**config.mk**
```make
export PLATFORM = ihp-sg13g2
export DESIGN_NAME = llc_bus_unit
export DESIGN_NICKNAME = d
export VERILOG_FILES = /design/src/rtl/llc_bus_unit.sv
export SDC_FILE = /design/constraint.sdc
export NUM_CORES = 1
export LEC_CHECK = 0
export ABC_AREA = 1
export BUFFER_PORTS_ARGS = -buffer_cell sg13g2_buf_4
export CAP_MARGIN = 25
export CORE_MARGIN = 18
export CORE_UTILIZATION = 60
export DETAILED_ROUTE_END_ITERATION = 7
export PLACE_DENSITY = 0.86
export SKIP_LAST_GASP = 1
export SLEW_MARGIN = 20
export SYNTH_ARGS = -nofsm -noshare
export SYNTH_HDL_FRONTEND = slang
export SYNTH_SLANG_ARGS = --single-unit
```
**constraint.sdc**
```tcl
create_clock -name clk -period 5.5 [get_ports clk]
set_input_delay 1.375 -clock clk [delete_from_list [all_inputs] [get_ports clk]]
set_output_delay 1.375 -clock clk [all_outputs]
set_load 0.02 [all_outputs]
```
**src/rtl/llc_bus_unit.sv**
```systemverilog
// llc_bus_unit: queues LLC bus operations and runs each one on the system bus,
// handling address handshake, snoop sampling, HITM back-off/retry and data beats.
module llc_bus_unit #(
    parameter int ADDR_BITS      = 32,
    parameter int FIFO_DEPTH     = 4,
    parameter int DATA_BEATS     = 8,
    parameter int BACKOFF_CYCLES = 4,
    parameter int MAX_RETRY      = 3
) (
    input  logic                 clk,
    input  logic                 rst,
    input  logic                 req_valid,
    output logic                 req_ready,
    input  logic [1:0]           req_op,
    input  logic [ADDR_BITS-1:0] req_addr,
    output logic                 rsp_valid,
    input  logic                 rsp_ready,
    output logic [1:0]           rsp_op,
    output logic [ADDR_BITS-1:0] rsp_addr,
    output logic [1:0]           rsp_snoop,
    output logic                 bus_req,
    output logic [1:0]           bus_op,
    output logic [ADDR_BITS-1:0] bus_addr,
    input  logic                 bus_gnt,
    input  logic [1:0]           bus_snoop,
    input  logic                 bus_beat,
    output logic                 busy,
    output logic [31:0]          ops_done
);
    localparam int AW = $clog2(FIFO_DEPTH);
    localparam int DW = $clog2(DATA_BEATS + 1);
    localparam int BW = $clog2(BACKOFF_CYCLES + 1);
    localparam int RW = $clog2(MAX_RETRY + 2);
    localparam logic [AW:0]    CNT_FULL  = (AW+1)'(FIFO_DEPTH);
    localparam logic [DW-1:0]  BEAT_LAST = DW'(DATA_BEATS - 1);
    localparam logic [BW-1:0]  BO_LAST   = BW'(BACKOFF_CYCLES - 1);
    localparam logic [RW-1:0]  RETRY_MAX = RW'(MAX_RETRY);
    localparam logic [1:0]     OP_READ = 2'd0, OP_INV = 2'd2, OP_RWIM = 2'd3, SNP_HITM = 2'd1;

    typedef enum logic [2:0] {IDLE, ADDR, SNOOP, BACKOFF, DATA, RESP} state_t;
    state_t state, state_n;

    logic [ADDR_BITS+1:0] mem [FIFO_DEPTH];
    logic [AW-1:0]        wr_ptr, rd_ptr;
    logic [AW:0]          count;
    logic                 ne;
    logic [1:0]           op, snoop;
    logic [ADDR_BITS-1:0] addr;
    logic [RW-1:0]        retry;
    logic [BW-1:0]        boff;
    logic [DW-1:0]        beat;
    logic                 push, pop, retry_ok;

    assign req_ready = ~rst & (count != CNT_FULL);
    assign push      = req_valid & req_ready;
    // ne lags the occupancy by one edge, giving the two-edge push-to-bus_req latency
    assign pop       = (state == IDLE) & ne;
    assign retry_ok  = (op == OP_READ || op == OP_RWIM) && bus_snoop == SNP_HITM && retry < RETRY_MAX;

    assign bus_req   = state == ADDR;
    assign bus_op    = op;
    assign bus_addr  = addr;
    assign rsp_valid = state == RESP;
    assign rsp_op    = op;
    assign rsp_addr  = addr;
    assign rsp_snoop = snoop;
    assign busy      = (state != IDLE) | (count != '0);

    always_ff @(posedge clk or posedge rst)
        if (rst) state <= IDLE;
        else     state <= state_n;

    always_comb begin
        state_n = state;
        case (state)
            IDLE:    state_n = ne ? ADDR : IDLE;
            ADDR:    state_n = bus_gnt ? SNOOP : ADDR;
            SNOOP:   state_n = op == OP_INV ? RESP : retry_ok ? BACKOFF : DATA;
            BACKOFF: state_n = boff == BO_LAST ? ADDR : BACKOFF;
            DATA:    state_n = (bus_beat && beat == BEAT_LAST) ? RESP : DATA;
            RESP:    state_n = rsp_ready ? IDLE : RESP;
            default: state_n = IDLE;
        endcase
    end

    always_ff @(posedge clk)
        if (push) mem[wr_ptr] <= {req_op, req_addr};

    always_ff @(posedge clk or posedge rst) begin
        if (rst) begin
            wr_ptr   <= '0;
            rd_ptr   <= '0;
            count    <= '0;
            ne       <= 1'b0;
            op       <= '0;
            addr     <= '0;
            snoop    <= '0;
            retry    <= '0;
            boff     <= '0;
            beat     <= '0;
            ops_done <= '0;
        end else begin
            if (push) wr_ptr <= wr_ptr + 1'b1;
            if (pop) begin
                {op, addr} <= mem[rd_ptr];
                rd_ptr     <= rd_ptr + 1'b1;
            end
            count <= count + {{AW{1'b0}}, push} - {{AW{1'b0}}, pop};
            ne    <= count != '0;
            if (state == SNOOP) begin
                snoop <= bus_snoop == 2'b11 ? 2'd2 : bus_snoop;
                if (retry_ok) retry <= retry + 1'b1;
            end
            boff <= state == BACKOFF ? boff + 1'b1 : '0;
            beat <= state == DATA ? beat + DW'(bus_beat) : '0;
            if (state == RESP && rsp_ready) begin
                ops_done <= ops_done + 32'd1;
                retry    <= '0;
            end
        end
    end
endmodule

```
==> results by group <==
Global routing
  – Tot GR Track Use: 0.0996
  – Vias in the first global route: 7,917
  – Initial antenna violation count: 0
  – Largest net degree at the start of global routing: 9
  – First-pass GRT wire length: 52,700 microns
  – Grt ovf: 0

Outcome
  – Status: finished clean

Place
  – Dpl cell area: 21,300 sq um
  – I/O Buffers: 147
  – RD Place Congestion: 0.546
  – Dpl hpwl: 25,500 microns
  – Dpl ws: 2.47 ns

CTS
  – Hold_buf cts: 0
  – Worst-Skew Late Latency: 0.30 ns
  – CTS tree: done
  – Setup bufs post-CTS: 0
  – TritonCTS buffer count: 38
  – H-tree levels: 3
  – CTS sink count: 225
  – Reg clk slew, reported paths: 0.02 ns
  – Post-CTS sizing: 0
  – Root Buffer: buf_8
  – Clock Path Buffers: 3

Yosys
  – Count leader, synth: o21ai_1
  – Mux share of post-synthesis cell area: 0.0350
  – Library cells used by synthesis: 22
  – Largest family of logic cells by synthesized area: compound AO/OA/AOI/OAI gates
  – Cell taking the most area after synthesis: dfrbpq_1
  – Ys flop type: dfrbpq_1
  – Yosys top cell area share: 0.607
  – Compound-cell area share of the yosys netlist: 0.146
  – Post-Syn Area: 18,200 sq um
  – Xor/xnor cell area share of the yosys netlist: 0.0248
  – Synth cell count leaders: 242 x o21ai_1, 225 x dfrbpq_1, 165 x nand2_1, 102 x inv_1, 91 x buf_1
  – Mean Syn Cell Area: 17.2 sq um
  – Simple-gate share of the synthesized area: 0.120
  – Syn. warnings: 1
  – Synth area leaders: dfrbpq_1 61%, o21ai_1 12%, nand2_1 6.6%, buf_1 3.6%, mux2_1 3.5%
  – Synthesized flop and latch total: 225
  – Synth Instances: 1,056
  – Register area share after synthesis: 0.607

Floorplanning
  – Die height: 210 microns
  – Die width: 210 microns
  – Row count: 45
  – Io pins: 148
  – Initial Util: 0.615
  – Tapcell count: 0
  – Area of the core: 29,600 sq um
  – Full die area: 44,100 sq um

Hold path
  – Hold Path Origin: boff[0]$_DFF_PP0_
  – WHS Endpoint: boff[0]$_DFF_PP0_
  – Hold path cells: 1
  – Worst hold path type: register to register

Drt
  – Starting DRT DRC Count: 449
  – Via Count: 7,768
  – DRT antenna net count: 0
  – Post-route DRC: 0
  – Post-DR vias/cell: 5.63
  – Initial DRT Pass Iterations: 5
  – Avg WL per Cell: 24.2 microns
  – Wirelength, routed: 33,500 microns

Timing
  – Final WS setup: 2.47 ns
  – RSZ-0062 raised after global routing: false
  – Fin. Hold Viols: 0
  – TNS Setup: 0 ns
  – Setup violators final: 0
  – Final Skew: 0.0129 ns
  – Period minus WS final: 3.03 ns
  – Worst-margin pin slew: 0.336 ns
  – Final Cycle Share: 0.552
  – Max-fanout violation count: 0
  – Fmax: 0.330 GHz
  – Max_slew headroom: 0.866
  – Final Max Tran Viols: 0
  – Hold Slack: 0.268 ns

Critical path
  – Critical path capture point type: output pin
  – Worst Path Required: 4.12 ns
  – R2R Path End: bus_addr[9]$_DFFE_PP0P_
  – Worst Path Arrival: 1.66 ns
  – Setup CP Type: input pin to output pin
  – Worst path slowest cell: buf_4
  – CP top delay family: buffers and inverters
  – Critical path fanouts, max: 2
  – R2R depth: 7
  – Cell mode on critical path: buf_4
  – Critical path buffer and inverter count: 2
  – Critical R2R Launch: state[1]$_DFF_PP0_
  – Flop2flop setup slack: 3.63 ns
  – CP max stage delay: 0.13 ns
  – Crit-path cells: buf_4, a21oi_1, buf_4
  – Setup crit start kind: input pin

Final layout
  – Final-stage net count: 1,419
  – Area Overhead vs Synth: 26.5%
  – Layout cell share with drive strength beyond 1: 0.144
  – Fin area: 23,000 sq um
  – Antenna Cells: 0

Job
  – Max-cap violations: 0

Pwr
  – Max rail drop VDD: 3170 uV
  – Leak: 597 nW
  – Power Dens Cells: 281 nW/um^2
  – PnR Total Power: 0.00647 W
worst reg2reg max path: stages (launching register included):
cell and delay [ns]:
dfrbpq_1 0.21, nor3_1 0.15, nand2_1 0.21, inv_1 0.23, buf_1 0.24, buf_1 0.21, buf_1 0.26, mux2_1 0.23
where the power goes:
group          internal [W]  switching [W]
combinational      0.000728       0.000906
clock              0.000990       0.000477
sequential          0.00310       0.000264
total               0.00482        0.00165
cell families after synthesis:
kind of cell | after synthesis
xor gates and xnor gates | 31
and+or+nand+nor | 278
DFF | 225
muxes | 35
buffers and inverters | 194
other | 1
AOI/OAI and AO/OA | 292
registers in the layout (all words and copies together) (netlist names), 3 cells and up:
signal    count
count         3
mem         136
beat          4
boff          3
bus_addr     32
state         3
retry         3
ops_done     32
per-layer routing:
layer	GRT usage	vias to the layer above	wire length, microns
Metal1	-	4110	-
Metal2	0.264	3509	18900
Metal3	0.146	149	13600
Metal4	0.00200	0	971
Metal5	0	-	0
how the worst max path moves through the flow:
stage,from,end,depth (start not counted)
detailed placement,rst,req_ready,3
finish,rst,req_ready,3
global placement,rst,req_ready,3
floorplan,rst,beat[0]$_DFF_PP0_,1
CTS,rst,req_ready,3
global route,rst,req_ready,3
cell type report:
class                           instances  area, sq um
Clock buffer                           42         1710
Clock inverter                          1         5.44
Inverter                              103          562
Tie cell                              136          987
Timing Repair Buffer                  237         2790
Multi-Input combinational cell        636         5920
Fill cell                            1162         6570
Sequential cell                       225        11000
through the flow:
stage,util,cells
floorplan,-,1191
global placement,0.720,1337
detailed placement,0.720,1337
CTS,0.778,1380
global route,0.778,1380
finish,0.778,1380
cells in the final DEF, fill, tap and decap left out:
| cell type | Yosys | final |
|---|---|---|
| o21ai_1 | 242 | 242 |
| dfrbpq_1 | 225 | 225 |
| nand2_1 | 165 | 165 |
| buf_4 | 0 | 147 |
| tiehi | 1 | 136 |
| inv_1 | 102 | 103 |
| buf_1 | 91 | 90 |
| nor2_1 | 52 | 52 |
| a21oi_1 | 50 | 50 |
| mux2_1 | 35 | 35 |
| buf_16 | 0 | 33 |
| xnor2_1 | 25 | 25 |
| nor2b_1 | 13 | 13 |
| nor3_1 | 11 | 11 |
| nand3_1 | 11 | 11 |
| buf_8 | 0 | 9 |
| nand2b_1 | 7 | 7 |
| nand4_1 | 6 | 6 |
| xor2_1 | 6 | 6 |
| nand2_2 | 4 | 4 |
| nor3_2 | 4 | 4 |
| and2_1 | 3 | 3 |
| and4_1 | 1 | 1 |
| inv_2 | 1 | 1 |
| nor2_2 | 1 | 1 |
Note: power is estimated with default switching activity, not from simulation.
